The PDK used here is IHP SG13G2 with a modified .lib file: the timing, capacitance and power values were changed, while the .lef, .gds and wire RC files are unchanged. All results below are for the modified .lib, and differ from what the original PDK gives.

File: config.mk
export PLATFORM = ihp-sg13g2
export DESIGN_NAME = branch_control_unit
export DESIGN_NICKNAME = d
export VERILOG_FILES = /design/src/rtl/branch_control_unit.sv
export SDC_FILE = /design/constraint.sdc
export NUM_CORES = 1
export LEC_CHECK = 0
export BUFFER_PORTS_ARGS = -buffer_cell sg13g2_buf_2
export CORE_UTILIZATION = 45
export CTS_CLUSTER_SIZE = 8
export DETAILED_ROUTE_END_ITERATION = 16
export LIB_FILES = /design/modified/sg13g2_stdcell_typ_1p20V_25C.lib
export PLACE_DENSITY = 0.66
export SYNTH_ARGS = -nofsm -noshare
export SYNTH_HDL_FRONTEND = slang
export SYNTH_SLANG_ARGS = --single-unit
File: constraint.sdc
create_clock -name clk -period 2.3 [get_ports clk]
set_input_delay 0 -clock clk [delete_from_list [all_inputs] [get_ports clk]]
set_output_delay 0 -clock clk [all_outputs]
set_load 0.03 [all_outputs]
File: src/rtl/branch_control_unit.sv
// Branch control unit: decodes control-transfer instructions from a
// synchronous-read instruction memory, steers the fetch stage, squashes the
// single wrong-path instruction after a taken transfer and maintains a
// 4-entry return address stack with sticky overflow/underflow flags.
module branch_control_unit (
    input  logic       clk,
    input  logic       reset,
    input  logic [9:0] pc,
    input  logic [9:0] instr,
    input  logic       zero_flag,
    input  logic       stall,
    output logic [1:0] fetch_control,
    output logic [7:0] jump_addr,
    output logic [9:0] ra_addr,
    output logic       squash,
    output logic       ras_overflow,
    output logic       ras_underflow
);

    localparam int RAS_DEPTH = 4;

    localparam logic [3:0] OP_JMP  = 4'b1100;
    localparam logic [3:0] OP_BEQZ = 4'b1101;
    localparam logic [3:0] OP_CALL = 4'b1110;
    localparam logic [3:0] OP_RET  = 4'b1111;

    localparam logic [1:0] FC_NEXT = 2'b00;
    localparam logic [1:0] FC_JUMP = 2'b01;
    localparam logic [1:0] FC_RET  = 2'b10;
    localparam logic [1:0] FC_HOLD = 2'b11;

    typedef enum logic {
        ST_RUN    = 1'b0,
        ST_SQUASH = 1'b1
    } state_t;

    state_t     state_reg;
    state_t     state_next;
    logic [9:0] ipc_reg;
    logic [9:0] stack_reg  [RAS_DEPTH];
    logic [9:0] stack_next [RAS_DEPTH];
    logic [9:0] push_val   [RAS_DEPTH];
    logic [9:0] pop_val    [RAS_DEPTH];
    logic [2:0] count_reg;
    logic [2:0] count_next;
    logic       ovf_reg;
    logic       ovf_next;
    logic       unf_reg;
    logic       unf_next;

    logic [3:0] opcode;
    logic       is_jmp;
    logic       is_beqz;
    logic       is_call;
    logic       is_ret;
    logic       stack_empty;
    logic       stack_full;
    logic       in_run;
    logic       take_jump;
    logic       take_ret;
    logic       do_push;
    logic       do_pop;
    logic [9:0] ret_link;

    assign opcode      = instr[9:6];
    assign is_jmp      = (opcode == OP_JMP);
    assign is_beqz     = (opcode == OP_BEQZ);
    assign is_call     = (opcode == OP_CALL);
    assign is_ret      = (opcode == OP_RET);
    assign stack_empty = (count_reg == 3'd0);
    assign stack_full  = (count_reg == 3'd4);

    // Decode is only trusted in RUN and outside reset; SQUASH marks instr invalid.
    assign in_run    = (state_reg == ST_RUN) && !reset;
    assign take_jump = in_run && (is_jmp || (is_beqz && zero_flag) || is_call);
    assign take_ret  = in_run && is_ret && !stack_empty;

    // Stack updates also wait for a non-stalled edge.
    assign do_push  = take_jump && is_call && !stall;
    assign do_pop   = take_ret && !stall;
    assign ret_link = ipc_reg + 10'd1;

    // Entry 0 is the top; a push shifts everything down (oldest falls off the
    // bottom when full), a pop shifts up and back-fills zero.
    generate
        for (genvar gi = 0; gi < RAS_DEPTH; gi++) begin : g_shift
            if (gi == 0) begin : g_top
                assign push_val[gi] = ret_link;
            end else begin : g_below
                assign push_val[gi] = stack_reg[gi-1];
            end
            if (gi == RAS_DEPTH - 1) begin : g_bottom
                assign pop_val[gi] = 10'd0;
            end else begin : g_above
                assign pop_val[gi] = stack_reg[gi+1];
            end
            assign stack_next[gi] = do_push ? push_val[gi] :
                                    do_pop  ? pop_val[gi]  :
                                              stack_reg[gi];
        end
    endgenerate

    // Next-state, occupancy and sticky flag computation.
    always_comb begin
        state_next = state_reg;
        count_next = count_reg;
        ovf_next   = ovf_reg;
        unf_next   = unf_reg;
        if (!stall) begin
            if (state_reg == ST_SQUASH) begin
                state_next = ST_RUN;
            end else begin
                if (take_jump || take_ret) begin
                    state_next = ST_SQUASH;
                end
                if (do_push) begin
                    if (stack_full) begin
                        ovf_next = 1'b1;
                    end else begin
                        count_next = count_reg + 3'd1;
                    end
                end
                if (do_pop) begin
                    count_next = count_reg - 3'd1;
                end
                if (is_ret && stack_empty) begin
                    unf_next = 1'b1;
                end
            end
        end
    end

    // State registers; reset wins over stall, stall freezes everything.
    always_ff @(posedge clk) begin
        if (reset) begin
            state_reg <= ST_SQUASH;
            ipc_reg   <= 10'd0;
            count_reg <= 3'd0;
            ovf_reg   <= 1'b0;
            unf_reg   <= 1'b0;
            for (int i = 0; i < RAS_DEPTH; i++) begin
                stack_reg[i] <= 10'd0;
            end
        end else if (!stall) begin
            state_reg <= state_next;
            ipc_reg   <= pc;
            count_reg <= count_next;
            ovf_reg   <= ovf_next;
            unf_reg   <= unf_next;
            for (int i = 0; i < RAS_DEPTH; i++) begin
                stack_reg[i] <= stack_next[i];
            end
        end
    end

    // Redirect select is combinational so fetch reacts at the same edge.
    always_comb begin
        if (stall) begin
            fetch_control = FC_HOLD;
        end else if (take_jump) begin
            fetch_control = FC_JUMP;
        end else if (take_ret) begin
            fetch_control = FC_RET;
        end else begin
            fetch_control = FC_NEXT;
        end
    end

    assign jump_addr     = {2'b00, instr[5:0]};
    assign ra_addr       = (reset || stack_empty) ? 10'd0 : stack_reg[0];
    assign squash        = reset || (state_reg == ST_SQUASH);
    assign ras_overflow  = ovf_reg;
    assign ras_underflow = unf_reg;

endmodule

File: ihp-sg13g2_excerpts/config.mk
# From ihp-sg13g2/config.mk (excerpt)
# The design's config.mk overrides what is set with ?=.
export DONT_USE_CELLS += \
sg13g2_lgcp_1 \
sg13g2_sighold \
sg13g2_slgcp_1 \
sg13g2_dfrbp_2
export CORE_MARGIN ?= 17.5
export PLACE_DENSITY ?= 0.65
export MIN_ROUTING_LAYER    ?= Metal2
export MAX_ROUTING_LAYER    ?= Metal5
File: ihp-sg13g2_excerpts/tech.lef
# From ihp-sg13g2/lef/sg13g2_tech.lef (excerpt)
LAYER Metal2
  TYPE ROUTING ;
  DIRECTION VERTICAL ;
  PITCH 0.48 ;
  WIDTH 0.20 ;
END Metal2
LAYER Metal3
  TYPE ROUTING ;
  DIRECTION HORIZONTAL ;
  PITCH 0.42 ;
  WIDTH 0.20 ;
END Metal3
LAYER Metal4
  TYPE ROUTING ;
  DIRECTION VERTICAL ;
  PITCH 0.48 ;
  WIDTH 0.20 ;
END Metal4
LAYER Metal5
  TYPE ROUTING ;
  DIRECTION HORIZONTAL ;
  PITCH 0.42 ;
  WIDTH 0.20 ;
END Metal5
# From ihp-sg13g2/lef/sg13g2_stdcell.lef (excerpt)
SITE CoreSite
  CLASS CORE ;
  SIZE 0.48 BY 3.78 ;
END CoreSite
File: ihp-sg13g2_excerpts/setRC.tcl
# From ihp-sg13g2/setRC.tcl (excerpt)
# Resistance in kohm and capacitance in pF, per um of wire. Final timing uses extracted values instead.
set_layer_rc -layer Metal2 -resistance 2.53519E-03 -capacitance 1.69121E-04
set_layer_rc -layer Metal3 -resistance 1.54329E-03 -capacitance 1.82832E-04
set_layer_rc -layer Metal4 -resistance 6.31424E-04 -capacitance 1.66454E-04
set_layer_rc -layer Metal5 -resistance 6.84051E-04 -capacitance 8.57431E-05
set_wire_rc -signal -resistance 2.07259E-03 -capacitance 1.73072E-04
set_wire_rc -clock -resistance 2.48603E-03 -capacitance 1.44812E-04
File: ihp-sg13g2_excerpts/modified/cells.lib
/* modified .lib: these are not the original PDK's values */
/* An excerpt, not the whole library; the values are the modified ones that the flow read. It holds,
   for a selection of cell families, the type with the most total area after synthesis of run 1. It
   also covers part of the worst setup path after synthesis of run 1. Some of that path's arcs have
   their delay table, with only the index points near the path's slews and loads. Where several
   tables fit an arc's edges, the slowest sets its delay; tables that set no delay on this path are
   left out. Further tables are examples, with their first few index points only. Other cells,
   attributes and tables are omitted. */
/* /design/modified/sg13g2_stdcell_typ_1p20V_25C.lib (modified) */
library (sg13g2_stdcell_typ_1p20V_25C) {
  delay_model : table_lookup;
  capacitive_load_unit (1,pf);
  leakage_power_unit : "1pW";
  time_unit : "1ns";
  voltage_unit : "1V";
  nom_voltage : 1.2;
  power_lut_template (POWER_7x7ds1) {
    variable_1 : input_transition_time;
    variable_2 : total_output_net_capacitance;
  }
  lu_table_template (TIMING_DELAY_7x7ds1) {
    variable_1 : input_net_transition;
    variable_2 : total_output_net_capacitance;
  }
  power_lut_template (passive_POWER_7x1ds1) {
    variable_1 : input_transition_time;
  }
  cell (sg13g2_a22oi_1) {
    area : 10.8486;
    cell_leakage_power : 109.703;
    pin (Y) {
      direction : "output";
      function : "!((A1*A2)+(B1*B2))";
      timing () {
        related_pin : "B2";
        timing_sense : negative_unate;
        timing_type : combinational;
        when : "(A1 * !A2)";
        cell_rise (TIMING_DELAY_7x7ds1) {
          index_1 ("0.0186, 0.0966, 0.174");
          index_2 ("0.001, 0.0234");
          values ( \
            "0.0469217, 0.17404", \
            "0.0736496, 0.207987", \
            "0.0906241, 0.240354" \
          );
        }
      }
      internal_power () {
        related_pin : "B2";
        rise_power (POWER_7x7ds1) {
          index_1 ("0.0186, 0.0966, 0.174");
          index_2 ("0.001, 0.0234, 0.039");
          values ( \
            "0.00397193, 0.00434699, 0.00432888", \
            "0.00356547, 0.00399992, 0.00409265", \
            "0.00364591, 0.00397012, 0.00395702" \
          );
        }
      }
    }
    pin (A1) {
      direction : "input";
      capacitance : 0.00322775;
    }
    pin (A2) {
      direction : "input";
      capacitance : 0.00321952;
    }
    pin (B1) {
      direction : "input";
      capacitance : 0.00315938;
    }
    pin (B2) {
      direction : "input";
      capacitance : 0.00313601;
    }
  }
  cell (sg13g2_and2_1) {
    area : 9.072;
    cell_leakage_power : 121.097;
    pin (X) {
      direction : "output";
      function : "(A*B)";
      timing () {
        related_pin : "A";
        timing_sense : positive_unate;
        timing_type : combinational;
        cell_rise (TIMING_DELAY_7x7ds1) {
          index_1 ("0.0186, 0.0966");
          index_2 ("0.001, 0.0234");
          values ( \
            "0.0875127, 0.178308", \
            "0.130003, 0.222083" \
          );
        }
      }
    }
    pin (A) {
      direction : "input";
      capacitance : 0.00241543;
    }
    pin (B) {
      direction : "input";
      capacitance : 0.00240931;
    }
  }
  cell (sg13g2_buf_4) {
    area : 14.5152;
    pin (X) {
      direction : "output";
      function : "A";
      timing () {
        related_pin : "A";
        timing_sense : positive_unate;
        timing_type : combinational;
        cell_rise (TIMING_DELAY_7x7ds1) {
          index_1 ("0.0966, 0.174, 0.3294");
          index_2 ("0.001, 0.0936, 0.156");
          values ( \
            "0.144079, 0.242373, 0.298428", \
            "0.181848, 0.283308, 0.339146", \
            "0.2381, 0.346428, 0.400854" \
          );
        }
      }
    }
    pin (A) {
      direction : "input";
      capacitance : 0.00340598;
    }
  }
  cell (sg13g2_buf_8) {
    area : 23.5872;
    cell_leakage_power : 685.763;
    pin (X) {
      direction : "output";
      function : "A";
    }
    pin (A) {
      direction : "input";
      capacitance : 0.00788052;
    }
  }
  cell (sg13g2_dfrbpq_1) {
    area : 48.9888;
    cell_leakage_power : 704.512;
    pin (Q) {
      direction : "output";
      function : "IQ";
      timing () {
        related_pin : "CLK";
        timing_sense : non_unate;
        timing_type : rising_edge;
        cell_fall (TIMING_DELAY_7x7ds1) {
          index_1 ("0.0186, 0.0966, 0.174");
          index_2 ("0.001, 0.0234, 0.039");
          values ( \
            "0.128057, 0.173568, 0.202297", \
            "0.159272, 0.204888, 0.23373", \
            "0.180257, 0.225849, 0.25466" \
          );
        }
      }
    }
    pin (CLK) {
      direction : "input";
      capacitance : 0.00221574;
      internal_power () {
        rise_power (passive_POWER_7x1ds1) {
          index_1 ("0.0186, 0.0966, 0.174");
          values ( \
            "0.0144713, 0.0139653, 0.0139998" \
          );
        }
      }
    }
    pin (D) {
      direction : "input";
      capacitance : 0.0011357;
    }
    pin (RESET_B) {
      direction : "input";
      capacitance : 0.00406933;
    }
    ff (IQ,IQN) {
      clear : "RESET_B'";
      clocked_on : "CLK";
      next_state : "D";
    }
  }
  cell (sg13g2_inv_1) {
    area : 5.4432;
    cell_leakage_power : 68.0435;
    pin (Y) {
      direction : "output";
      function : "!(A)";
      timing () {
        related_pin : "A";
        timing_sense : negative_unate;
        timing_type : combinational;
        cell_fall (TIMING_DELAY_7x7ds1) {
          index_1 ("0.0186, 0.0966, 0.174");
          index_2 ("0.001, 0.0234");
          values ( \
            "0.028235, 0.10245", \
            "0.0563516, 0.167347", \
            "0.0715777, 0.215691" \
          );
        }
      }
    }
    pin (A) {
      direction : "input";
      capacitance : 0.00286745;
    }
  }
  cell (sg13g2_mux2_1) {
    area : 18.144;
    cell_leakage_power : 214.315;
    pin (X) {
      direction : "output";
      function : "(!S*A0)+(S*A1)";
      timing () {
        related_pin : "S";
        timing_sense : negative_unate;
        timing_type : combinational;
        when : "(A0 * !A1)";
        cell_fall (TIMING_DELAY_7x7ds1) {
          index_1 ("0.0186, 0.0966");
          index_2 ("0.001, 0.0234, 0.039");
          values ( \
            "0.151082, 0.223106, 0.262484", \
            "0.187471, 0.259417, 0.298928" \
          );
        }
      }
      internal_power () {
        related_pin : "S";
        rise_power (POWER_7x7ds1) {
          index_1 ("0.0186, 0.0966");
          index_2 ("0.001, 0.0234, 0.039");
          values ( \
            "0.015249, 0.0158884, 0.0159346", \
            "0.0150955, 0.0157025, 0.0158006" \
          );
        }
      }
    }
    pin (A0) {
      direction : "input";
      capacitance : 0.00280836;
    }
    pin (A1) {
      direction : "input";
      capacitance : 0.00291346;
    }
    pin (S) {
      direction : "input";
      capacitance : 0.00510081;
    }
  }
  cell (sg13g2_nand2_1) {
    area : 7.2576;
    cell_leakage_power : 89.3702;
    pin (Y) {
      direction : "output";
      function : "!(A*B)";
    }
    pin (A) {
      direction : "input";
      capacitance : 0.00317452;
    }
    pin (B) {
      direction : "input";
      capacitance : 0.00327593;
    }
  }
  cell (sg13g2_nand3b_1) {
    area : 12.7008;
    pin (Y) {
      direction : "output";
      function : "!(!A_N*B*C)";
      timing () {
        related_pin : "A_N";
        timing_sense : positive_unate;
        timing_type : combinational;
        cell_fall (TIMING_DELAY_7x7ds1) {
          index_1 ("0.0186, 0.0966, 0.174");
          index_2 ("0.001, 0.0234");
          values ( \
            "0.098231, 0.276134", \
            "0.138945, 0.316872", \
            "0.164, 0.342023" \
          );
        }
      }
    }
    pin (A_N) {
      direction : "input";
      capacitance : 0.00244482;
    }
    pin (B) {
      direction : "input";
      capacitance : 0.0032704;
    }
    pin (C) {
      direction : "input";
      capacitance : 0.00328882;
    }
  }
  cell (sg13g2_nor2_1) {
    area : 7.2576;
    cell_leakage_power : 129.361;
    pin (Y) {
      direction : "output";
      function : "!(A+B)";
    }
    pin (A) {
      direction : "input";
      capacitance : 0.0031319;
    }
    pin (B) {
      direction : "input";
      capacitance : 0.00300663;
    }
  }
  cell (sg13g2_nor4_1) {
    area : 10.8864;
    pin (Y) {
      direction : "output";
      function : "!(A+B+C+D)";
      timing () {
        related_pin : "C";
        timing_sense : negative_unate;
        timing_type : combinational;
        cell_rise (TIMING_DELAY_7x7ds1) {
          index_1 ("0.0966, 0.174, 0.3294");
          index_2 ("0.001, 0.0234");
          values ( \
            "0.158036, 0.507503", \
            "0.180111, 0.539328", \
            "0.212242, 0.603516" \
          );
        }
      }
    }
    pin (A) {
      direction : "input";
      capacitance : 0.00307635;
    }
    pin (B) {
      direction : "input";
      capacitance : 0.00309309;
    }
    pin (C) {
      direction : "input";
      capacitance : 0.0030615;
    }
    pin (D) {
      direction : "input";
      capacitance : 0.00291757;
    }
  }
  cell (sg13g2_o21ai_1) {
    area : 9.072;
    cell_leakage_power : 200.091;
    pin (Y) {
      direction : "output";
      function : "!((A1+A2)*B1)";
      timing () {
        related_pin : "A1";
        timing_sense : negative_unate;
        timing_type : combinational;
        cell_rise (TIMING_DELAY_7x7ds1) {
          index_1 ("0.0186, 0.0966, 0.174");
          index_2 ("0.001, 0.0234, 0.039");
          values ( \
            "0.0795414, 0.266116, 0.393871", \
            "0.113464, 0.304678, 0.43277", \
            "0.135522, 0.33768, 0.466241" \
          );
        }
      }
    }
    pin (A1) {
      direction : "input";
      capacitance : 0.00289953;
    }
    pin (A2) {
      direction : "input";
      capacitance : 0.00287292;
    }
    pin (B1) {
      direction : "input";
      capacitance : 0.00276028;
    }
  }
  cell (sg13g2_or2_1) {
    area : 9.072;
    cell_leakage_power : 182.683;
    pin (X) {
      direction : "output";
      function : "(A+B)";
      timing () {
        related_pin : "A";
        timing_sense : positive_unate;
        timing_type : combinational;
        cell_rise (TIMING_DELAY_7x7ds1) {
          index_1 ("0.0186, 0.0966");
          index_2 ("0.001, 0.0234, 0.039");
          values ( \
            "0.0851137, 0.184735, 0.250319", \
            "0.141231, 0.241642, 0.307306" \
          );
        }
      }
    }
    pin (A) {
      direction : "input";
      capacitance : 0.00185156;
    }
    pin (B) {
      direction : "input";
      capacitance : 0.00172284;
    }
  }
  cell (sg13g2_tiehi) {
    area : 7.2576;
    cell_leakage_power : 74.3246;
    pin (L_HI) {
      direction : "output";
      function : "1";
    }
  }
  cell (sg13g2_xnor2_1) {
    area : 14.5152;
    cell_leakage_power : 297.994;
    pin (Y) {
      direction : "output";
      function : "!(A^B)";
      timing () {
        related_pin : "A";
        timing_sense : non_unate;
        timing_type : combinational;
        cell_rise (TIMING_DELAY_7x7ds1) {
          index_1 ("0.0186, 0.0966, 0.174");
          index_2 ("0.001, 0.0234");
          values ( \
            "0.0446048, 0.15286", \
            "0.067189, 0.179238", \
            "0.0812187, 0.202021" \
          );
        }
      }
    }
    pin (A) {
      direction : "input";
      capacitance : 0.00416012;
    }
    pin (B) {
      direction : "input";
      capacitance : 0.00376535;
    }
  }
}
The following results are with the modified .lib, not the original.
# == Word-level counts from Yosys, hierarchy flattened ==
# Memory sizes are Yosys's and may differ from the RTL's.
# Cells that the tools add are included.
# op_classes
bitwise_logic,6
mux,26
reduce_logical,22
eq_ne,6
addsub,3
# ops
operator,n
$mux 10,13
$eq 4x4->1 const B,4
$add 10x1->10 const B,1
$logic_and 1x1->1,9
$mux 3,3
$reduce_and 4->1,2
$mux 1,7
$mux 2,3
$logic_or 1x1->1,5
$or 1x1->1,4
$add 3x1->3 const B,1
$eq 3x3->1 const B,1
$logic_not 1->1,3
$logic_not 3->1,1
$reduce_and 3->1,1
$sub 3x1->3 const B,1
$ne 2x1->1 const B,1
$not 1->1,2
$reduce_bool 2->1,1
# word_totals
mem_count,1
reg_bits,16
out_inout_bits,23
ram_bits,40
# mem_list
name,words,word_bits,read_ports,rd_clocked_by_memory_dff,write_ports,line_no,source
stack_reg,4,10,4,0,4,40,logic [9:0] stack_reg [RAS_DEPTH];

# == Logic depth before layout (Yosys ltp) ==
# Gate-level depths: netlist of run 1.
# logic_depth
ltp_word,9
mapped_depth,8

# == Worst setup path before layout of run 1 ==
# No wires, ideal clock.
# synth_timing
path_type,flip-flop to flip-flop
from,reg state_reg
to,mem stack_reg[2][8]
path_buffers,2
setup_slack_ns,0.931
required_time_ns,2.200
arrival_ns,1.269
setup_ns,0.100
period_less_slack_ns,1.369
stages_incl_launch_ff,8
cell_sequence,dfrbpq_1 > nand3b_1 > nor4_1 > buf_4 > buf_8 > mux2_1 > a22oi_1 > inv_1
# synth_rtl
item,line_no,source
from (decl),37,state_t state_reg;
from (signal assigned),145,state_reg <= state_next;
to (decl),40,

# == Worst setup path after layout of run 1 ==
# layout_timing
from,in reset
to,out ra_addr[4]
# layout_via
elab_chain_len,2
# layout_lines
item,line_no,source
from (decl),7,"input logic reset,"
$logic_or 1x1->1,170,assign ra_addr = (reset || stack_empty) ? 10'd0 : stack_reg[0];
$mux 10,170,
to (decl),14,"output logic [9:0] ra_addr,"
# No other way between the ends.

# == Cells and area after synthesis of run 1, for the excerpt's cell types ==
# synth_cells_by_type
cell,n,total_area_um2
dfrbpq_1,56,2743.4
a22oi_1,36,390.5
mux2_1,21,381.0
nand2_1,33,239.5
inv_1,39,212.3
buf_8,8,188.7
and2_1,14,127.0
o21ai_1,14,127.0
xnor2_1,8,116.1
nor2_1,10,72.6
buf_4,3,43.5
nand3b_1,3,38.1
or2_1,3,27.2
nor4_1,2,21.8
tiehi,1,7.3
other types (16),67,651.4
all cells,318,5387.4

# == Worst setup path after synthesis of run 1, arc by arc ==
# No wires, ideal clock.
# synth_launch
path_type,flip-flop to flip-flop
launch_clock_arrival_ns,0.0000
# synth_arcs
cell,pins,edge_in_out,in_slew_ns,fanout,load_cap_pF,cell_delay_ns
dfrbpq_1,CLK to Q,rise to fall,0.0000,3,0.0071,0.1330
nand3b_1,A_N to Y,fall to fall,0.0265,5,0.0169,0.2285
nor4_1,C to Y,fall to rise,0.2102,1,0.0036,0.2293
buf_4,A to X,rise to rise,0.1844,10,0.0572,0.2475
buf_8,A to X,rise to rise,0.0988,10,0.0515,0.1465
mux2_1,S to X,rise to fall,0.0536,1,0.0031,0.1741
a22oi_1,B2 to Y,fall to rise,0.0389,1,0.0029,0.0649
inv_1,A to Y,rise to fall,0.0647,1,0.0011,0.0455
# synth_path_end
arrival_ns,1.2693
required_time_ns,2.2000
setup_slack_ns,0.9307

The following results are with the modified .lib, not the original.
==> reports/metrics.cfg, run 1 <==
[cells_and_area]
fin_util_pct=54.34
instances_no_fill=426
largest_register_ff_count=40
nFillCells=652
ff_latch_area_mm2=0.002743
multi_input_area_mm2=0.002054
diodes=0
final_cell_mix=dfrbpq_1, tiehi, inv_1
area_growth_pct=16.30
drive_above_1_share_pct=10.56
fin_nets=452

[worst_setup_path]
crit_arrival_ns=1.79
startpoint=reset
rr_endpoint=stack_reg[1][2]$_SDFFCE_PN0P_
r2r_setup_slack_ns=0.54
worstSetupEndpoint=ra_addr[4]
crit_fanout=8
criticalPathCategory=in2out
r2r.worst_path.cells=8
crit_required_ns=2.30
crit_path_end_kind=output port
start_kind=input pin
reg2reg_from=state_reg$_SDFFE_PP1N_

[cts]
cts_sinks=56
h-tree-depth=3
root_buffer=buf_4
hold_buffers=12
cts_tree=built
clockBufferDepth=2
numCtsBuffers=9
clk_latency_ns=0.31
post_cts_resized=0
cts_setup_buffers=0

[sta]
drv_fanout=0
max_slew.worst_pin.slew_ns=0.3797
period_minus_slack_ns=1.795
final_hold_viol_count=0
clock.fmax_mhz=557.2
rsz0062_at_grt=false
setup_viol=0
setup-tns-final_ns=0
slew_headroom_pct=84.86
maxSlewViolCount=0
fin_skew_ns=0.008931
period_share_pct=78.03

[yosys]
ys_warn_count=1
avgSynthCellArea_um2=16.95
ys_seq_elements=56
yosysSeqAreaShare_pct=50.92
synthDistinctLibCells=31
synthesis.instances=318
synth.cell_area_mm2=0.005389
dominantRegCellSynth=dfrbpq_1

[route]
wirelength_metal2_mm=4.350
dr_wl_metal4_um=134
drcViolationCount=0
routed_wl_mm=8.415
drt_pass1_iterations=4
routed-wl-metal3_mm=3.915
drt_iter0_markers=139
vias=2325
wire_per_inst_um=19.75
viasPerCell=5.458
ant_nets=0

[outcome]
status=complete, no violations

[min_path]
hold_class=in2out

[pwr]
p_leak_nw=447.1
ir_worst_vdd_uv=3262
p_per_area_mw_per_mm2=366.5

[global_routing]
antenna_found_initial=0
grt_max_degree=9
grt_first_pass_wirelength_mm=13.98
grt_pass1_vias=2384
grt.overflow.total=0
grt_usage_pct=5.711

[die]
die_area_mm2=0.02086
core_area_mm2=0.01153
die_y_um=144.4
io_pins=47
rows=28
dieWidth_um=144.4
taps=0
start_util_pct=46.73

[flow_run]
drv_cap=0

[placement]
numPortBuffers=32
place_hpwl_mm=6.427
placedCellCount=405
gp_congestion=0.4939

## cells in the mapped netlist (all sizes together), types with 3 or more instances
cell | n | share of area (%)
dfrbpq | 56 | 51
nand2 | 33 | 4.4
buf | 29 | 6.8
xnor2 | 8 | 2.2
inv | 39 | 3.9
a21o | 4 | 0.94
or2 | 3 | 0.51
nor2 | 10 | 1.3
a22oi | 36 | 7.2
nand3b | 3 | 0.71
o21ai | 14 | 2.4
a21oi | 20 | 3.5
nor3 | 5 | 1.1
nand4 | 4 | 0.81
mux2 | 21 | 7.1
and2 | 14 | 2.4
nor2b | 4 | 0.67
## cell families after synthesis
group | count (synthesis) | share of synthesized area [%]
AO/OA/AOI/OAI | 76 | 14.56
XOR/XNOR | 10 | 2.694
buffers and inverters | 68 | 10.71
flip-flops | 56 | 50.92
multiplexers | 21 | 7.072
other | 2 | 0.2694
AND/OR/NAND/NOR | 85 | 13.77
## power breakdown
part	internal, W	switching (W)	total [W]
Sequential	0.00173	0.00000650	0.00173
Clock	0.000277	0.000177	0.000454
Combinational	0.0000620	0.0000472	0.000109
## layer usage
| metal | vias up | global-route usage [%] | part of all wire (%) |
|---|---|---|---|
| Metal4 | 3 | 0 | 1.6 |
| Metal5 | - | 0 | 0.18 |
| Metal1 | 1267 | - | - |
| Metal2 | 1013 | 13.98 | 52 |
| Metal3 | 42 | 9.407 | 47 |
## worst max-delay path: stages
cell and delay [ns]:
dlygate4sd3_1 0.46, buf_2 0.14, buf_1 0.21, nor2_1 0.35, buf_1 0.30, and2_1 0.18
buf_2 0.15
## worst min path at each step
stage          depth (start not counted)      from                       to
2_1_floorplan                          2     pc[9]  ipc_reg[9]$_SDFFE_PP0N_
3_3_place_gp                           0  instr[1]             jump_addr[1]
3_5_place_dp                           0  instr[1]             jump_addr[1]
4_1_cts                                0  instr[1]             jump_addr[1]
5_1_grt                                0  instr[1]             jump_addr[1]
6_report                               0  instr[1]             jump_addr[1]
## final cells by class
cell class | instances | area share, %
Multi-Input combinational cell | 192 | 32.77
Tie cell | 58 | 6.717
Inverter | 39 | 3.387
Sequential cell | 56 | 43.78
Timing Repair Buffer | 72 | 11.26
Clock buffer | 9 | 2.085
## through the flow
step	setup slack [ns]	hold slack (ns)	area (um^2)	power, W
floorplan	0.9307	0.1091	5795	0.001839
global placement	0.6106	0.0001197	5940	0.001848
detailed placement	0.5554	0.0001197	5940	0.001849
CTS	0.4887	0.0001197	6267	0.002310
global route	0.2927	0.0001942	6267	0.002357
finish	0.5054	0.00002619	6267	0.002297
(Power assumes the default switching activity.)
==> run 2: changes to the inputs <==
Clock period 2.3 ns to 1.9 ns, I/O delays scaled along.
The following results are with the modified .lib, not the original.
==> run 2 against run 1 <==
- cell count did not move
- wire length rose by 5.3%
- sequential share of layout area fell by 0.19 points
- global-route usage rose by 0.31 points
- critical path depth fell by 2
- power rose by 21%
- largest cell class unchanged
- hold slack did not move
- cell area rose by 0.43%
- non-clock buffer count did not move
==> reports/metrics.cfg, run 2 (synthesis results as in run 1) <==
[cts]
clkSlewWorstSetupHoldPaths_ns=0.06
h-tree-depth=3  ; unchanged
root_buffer=buf_4
numCtsBuffers=9  ; unchanged
cts_tree=built
clk_latency_ns=0.32  ; about the same
cts_sinks=56  ; unchanged
cts_setup_buffers=0  ; unchanged
clockBufferDepth=2  ; unchanged

[placement]
gp_congestion=0.5051  ; +2.3%
place_hpwl_mm=6.669  ; +3.8%
placedCellCount=405  ; unchanged
numPortBuffers=32  ; unchanged

[cells_and_area]
drive_above_1_share_pct=11.97  ; +1.4 points
fin_util_pct=54.58  ; +0.24 points
instances_no_fill=426  ; unchanged
largest_register_ff_count=40  ; unchanged
diodes=0  ; unchanged
final_cell_mix=dfrbpq_1, tiehi, inv_1
area_growth_pct=16.80
fin_nets=452  ; unchanged

[sta]
final_hold_viol_count=0  ; unchanged
fin_skew_ns=0.007403  ; -0.001528 ns
maxSlewViolCount=0  ; unchanged
whs_ns=0.00002619  ; unchanged
setup-tns-final_ns=0  ; unchanged
setup_viol=0  ; unchanged
slew_headroom_pct=82.40  ; -2.5 points
drv_fanout=0  ; unchanged
rsz0062_at_grt=false
period_minus_slack_ns=1.726
clock.fmax_mhz=579.4
period_share_pct=90.83
max_slew.worst_pin.slew_ns=0.4413  ; +0.06153 ns

[pwr]
p_per_area_mw_per_mm2=442.4  ; +21%
p_int_w=0.002503  ; +21%
power.switching_w=0.0002812  ; +22%
power_frac_seq_pct=75.4  ; about the same
power.share.clock_pct=19.7  ; about the same
p_leak_nw=448.8  ; +0.36%
combPwrFrac_pct=4.9  ; about the same
ir_worst_vdd_uv=7253  ; +120%
total_power_w=0.002785  ; +21%
swShare_pct=10.10  ; +0.063 points

[route]
viasPerCell=5.376  ; -1.5%
drt_pass1_iterations=4  ; unchanged
vias=2290  ; -1.5%
drt_iter0_markers=144  ; +3.6%
routed_wl_mm=8.863  ; +5.3%
drcViolationCount=0  ; unchanged
ant_nets=0  ; unchanged
wire_per_inst_um=20.81  ; +5.3%

[worst_setup_path]
criticalPathCategory=reg2out
slowest_stage=nor3_1
path_delay_family=simple AND/OR/NAND/NOR gates
crit_required_ns=1.90  ; -0.40 ns
cpPeakStageDelay_ns=0.41  ; -0.05 ns
crit_fanout=7  ; -1
crit_buf_inv=2  ; -3
crit_arrival_ns=1.73  ; -0.06 ns
start_kind=flip-flop
crit_path_end_kind=output port
crit_chain=nor3_1 -> nor2_2 -> buf_1 -> and2_1 -> buf_2

[flow_run]
drv_cap=0  ; unchanged

[global_routing]
antenna_found_initial=0  ; unchanged
grt.overflow.total=0  ; unchanged
grt_first_pass_wirelength_mm=14.47  ; +3.6%
grt_pass1_vias=2408  ; +1.0%
grt_max_degree=9  ; unchanged
grt_usage_pct=6.023  ; +0.31 points

[die]
io_pins=47  ; unchanged
die_area_mm2=0.02086  ; unchanged
start_util_pct=46.73  ; unchanged
rows=28  ; unchanged
dieWidth_um=144.4  ; unchanged
taps=0  ; unchanged
die_y_um=144.4  ; unchanged
core_area_mm2=0.01153  ; unchanged

[outcome]
status=complete, no violations

[min_path]
hold_class=in2out

run 2: changes by cell type in the layout (fill, tap and decap cells not counted):
cell,delta
buf_1,-5
buf_2,+4
buf_8,+1
nor2_1,-1
nor2_2,+1
run 2: layout make-up:
class / count / area, um^2
Multi-Input combinational cell: 192 / 2058
Inverter: 39 / 212.3
Sequential cell: 56 / 2743
Fill cell: 642 / 5238
Tie cell: 58 / 420.9
Timing Repair Buffer: 72 / 729.4
Clock buffer: 9 / 130.6
run 2: power groups by stage:
stage               combinational (W)  clock, W  sequential [W]
detailed placement           0.000106         0         0.00214
finish                       0.000136  0.000550         0.00210
global placement             0.000106         0         0.00213
global route                 0.000148  0.000612         0.00209
floorplan                   0.0000932         0         0.00213
CTS                          0.000133  0.000570         0.00210
run 2: repair_timing:
item | in CTS | in global routing
hold buffers | 12 | 0
setup endpoints to repair | 0 | 8
gates resized for setup | 0 | 2
endpoints found under the hold margin | 11 | 0
run 2: metal layers:
metal | global-route usage, % | share of wire, % | vias up | routed length, um
Metal5 | 0 | 0 | - | 0
Metal4 | 0 | 2.1 | 0 | 189
Metal3 | 9.307 | 44 | 36 | 3913
Metal1 | - | - | 1269 | -
Metal2 | 15.56 | 54 | 985 | 4760
run 2: final timing paths:
kind	startpoint	end	slack (ns)	cells after the start
max	count_reg[2]$_SDFFE_PP0P_	ra_addr[6]	0.17	5
min	instr[1]	jump_addr[1]	0.00003	0
max reg2reg	state_reg$_SDFFE_PP1N_	stack_reg[1][1]$_SDFFCE_PN0P_	0.24	7
min reg2reg	ras_underflow$_SDFFE_PP0P_	ras_underflow$_SDFFE_PP0P_	0.26	2
run 2: per-stage QoR:
step	setup WS, ns	instance area (um^2)
6_report	0.1742	6294
5_1_grt	0.01389	6294
3_3_place_gp	0.3352	5962
2_1_floorplan	0.5307	5795
4_1_cts	0.05950	6289
3_5_place_dp	0.2100	5962
==> run 3: changes to the inputs <==
Settings changed: MAX_ROUTING_LAYER from default to Metal4, PLACE_DENSITY 0.66 to default, PLACE_DENSITY_LB_ADDON from default to 0.12.
The following results are with the modified .lib, not the original.
==> run 3 against run 2 <==
- flip-flop and latch count stayed put
- sequential power hardly changed
- maximum frequency rose by 3.3%
- cell area shrank 0.43%
- register-to-register slack hardly changed
- combinational power barely moved
- critical path type is now reg2reg
- largest cell class unchanged
==> reports/metrics.cfg, run 3 (synthesis results as in run 1) <==
[cells_and_area]
instances_no_fill=427  ; +0.23%
fin_nets=453  ; +0.22%
drive_above_1_share_pct=10.77  ; -1.2 points
area_growth_pct=16.30
final_cell_mix=dfrbpq_1, tiehi, inv_1
largest_register_ff_count=40  ; unchanged
diodes=0  ; unchanged

[die]
io_pins=47  ; unchanged
die_y_um=144.4  ; unchanged
die_area_mm2=0.02086  ; unchanged
core_area_mm2=0.01153  ; unchanged
taps=0  ; unchanged
rows=28  ; unchanged
start_util_pct=46.73  ; unchanged
dieWidth_um=144.4  ; unchanged

[worst_setup_path]
path_delay_family=buffers and inverters
start_kind=flip-flop
crit_chain=nand3b_1 -> nor4_1 -> buf_2 -> buf_1 -> mux2_1 -> a22oi_1 -> inv_1
cpPeakStageDelay_ns=0.28  ; -0.13 ns
criticalPathCategory=reg2reg
crit_buf_inv=3  ; +1
slowest_stage=buf_1
crit_required_ns=2.11  ; +0.21 ns
crit_arrival_ns=1.88  ; +0.15 ns
crit_fanout=8  ; +1
crit_path_end_kind=flip-flop

[route]
drcViolationCount=0  ; unchanged
ant_nets=0  ; unchanged
drt_pass1_iterations=4  ; unchanged
viasPerCell=5.450  ; +1.4%
wire_per_inst_um=20.54  ; -1.3%
routed_wl_mm=8.772  ; -1.0%
vias=2327  ; +1.6%
drt_iter0_markers=115  ; -20%

[placement]
placedCellCount=406  ; +0.25%
place_hpwl_mm=6.725  ; +0.84%
gp_congestion=0.6386  ; +26%
numPortBuffers=32  ; unchanged

[sta]
period_minus_slack_ns=1.671  ; -0.05522 ns
period_share_pct=87.93  ; -2.9 points
final_hold_viol_count=0  ; unchanged
max_slew.worst_pin.slew_ns=0.3273  ; -0.1139 ns
clock.fmax_mhz=598.6  ; +3.3%
maxSlewViolCount=0  ; unchanged
drv_fanout=0  ; unchanged
setup_viol=0  ; unchanged
setup-tns-final_ns=0  ; unchanged
slew_headroom_pct=86.95  ; +4.5 points
rsz0062_at_grt=false
fin_skew_ns=0.007702  ; +0.0002985 ns

[pwr]
p_leak_nw=447.4  ; -0.31%
p_per_area_mw_per_mm2=443.9  ; +0.33%
ir_worst_vdd_uv=2900  ; -60%

[cts]
clkSlewWorstSetupHoldPaths_ns=0.06  ; about the same
numCtsBuffers=9  ; unchanged
clk_latency_ns=0.31  ; about the same
clockBufferDepth=2  ; unchanged
h-tree-depth=3  ; unchanged
cts_tree=built
root_buffer=buf_4
cts_sinks=56  ; unchanged
cts_setup_buffers=0  ; unchanged

[global_routing]
grt_first_pass_wirelength_mm=14.58  ; +0.75%
antenna_found_initial=0  ; unchanged
grt.overflow.total=0  ; unchanged
grt_usage_pct=8.315  ; +2.3 points
grt_pass1_vias=2431  ; +0.96%
grt_max_degree=9  ; unchanged

[flow_run]
drv_cap=0  ; unchanged

[min_path]
hold_class=in2out

[outcome]
status=complete, no violations

==> run 3: cell count changes in the layout (fill, tap and decap cells not counted) <==
cell	change
nor2_1	+1
buf_1	+6
buf_8	-2
nor2_2	-1
buf_2	-3
nor3_1	-1
nor3_2	+1
==> run 3: power by group <==
| group | internal, W | total [W] | switching (W) |
|---|---|---|---|
| sequential | 0.00209 | 0.00210 | 0.00000775 |
| clock | 0.000335 | 0.000548 | 0.000212 |
| combinational | 0.0000761 | 0.000135 | 0.0000592 |
==> run 3: worst reg2reg max path: stages, from the launching register on <==
cell and delay (ns):
dfrbpq_1 0.16, nand3b_1 0.27, nor4_1 0.26, buf_2 0.25
buf_1 0.28, mux2_1 0.24, a22oi_1 0.07, inv_1 0.05
==> run 3: routing by layer <==
layer | wire length (um) | share of wire (%) | GRT usage, %
Metal5 | 0 | 0 | -
Metal3 | 4073 | 46 | 9.737
Metal2 | 4597 | 52 | 14.75
Metal4 | 101 | 1.2 | 0
==> run 3: path summary, 6_finish.rpt <==
path | from | end | slack, ns | cells after the start
max | state_reg$_SDFFE_PP1N_ | stack_reg[2][8]$_SDFFCE_PN0P_ | 0.23 | 7
min reg2reg | ras_overflow$_SDFFE_PP0P_ | ras_overflow$_SDFFE_PP0P_ | 0.26 | 2
min | instr[1] | jump_addr[1] | 0.00003 | 0
max reg2reg | state_reg$_SDFFE_PP1N_ | stack_reg[2][8]$_SDFFCE_PN0P_ | 0.23 | 7
==> run 3: repair_timing <==
action	4_1_cts	5_1_grt
hold endpoints to repair	10	0
hold buffers	12	0
endpoints found under the setup margin	0	7
gates resized for setup	0	1
==> run 3: per-stage QoR <==
step	power [W]	utilization, %	setup slack [ns]	hold slack [ns]	area (um^2)
final	0.002782	54.34	0.2294	0.00002619	6267
after global routing	0.002846	54.34	0.09330	0.0001966	6267
after CTS	0.002796	54.28	0.09726	0.0001197	6260
after detailed placement	0.002241	51.45	0.2622	0.0001197	5933
after global placement	0.002240	51.45	0.3316	0.0001197	5933
after floorplan	0.002226	-	0.5307	0.1091	5795
==> run 3: area by class of cell <==
type / count / area (um^2)
Multi-Input combinational cell: 192 / 2061
Timing Repair Buffer: 73 / 698.5
Inverter: 39 / 212.3
Sequential cell: 56 / 2743
Clock buffer: 9 / 130.6
Tie cell: 58 / 420.9
Fill cell: 641 / 5265
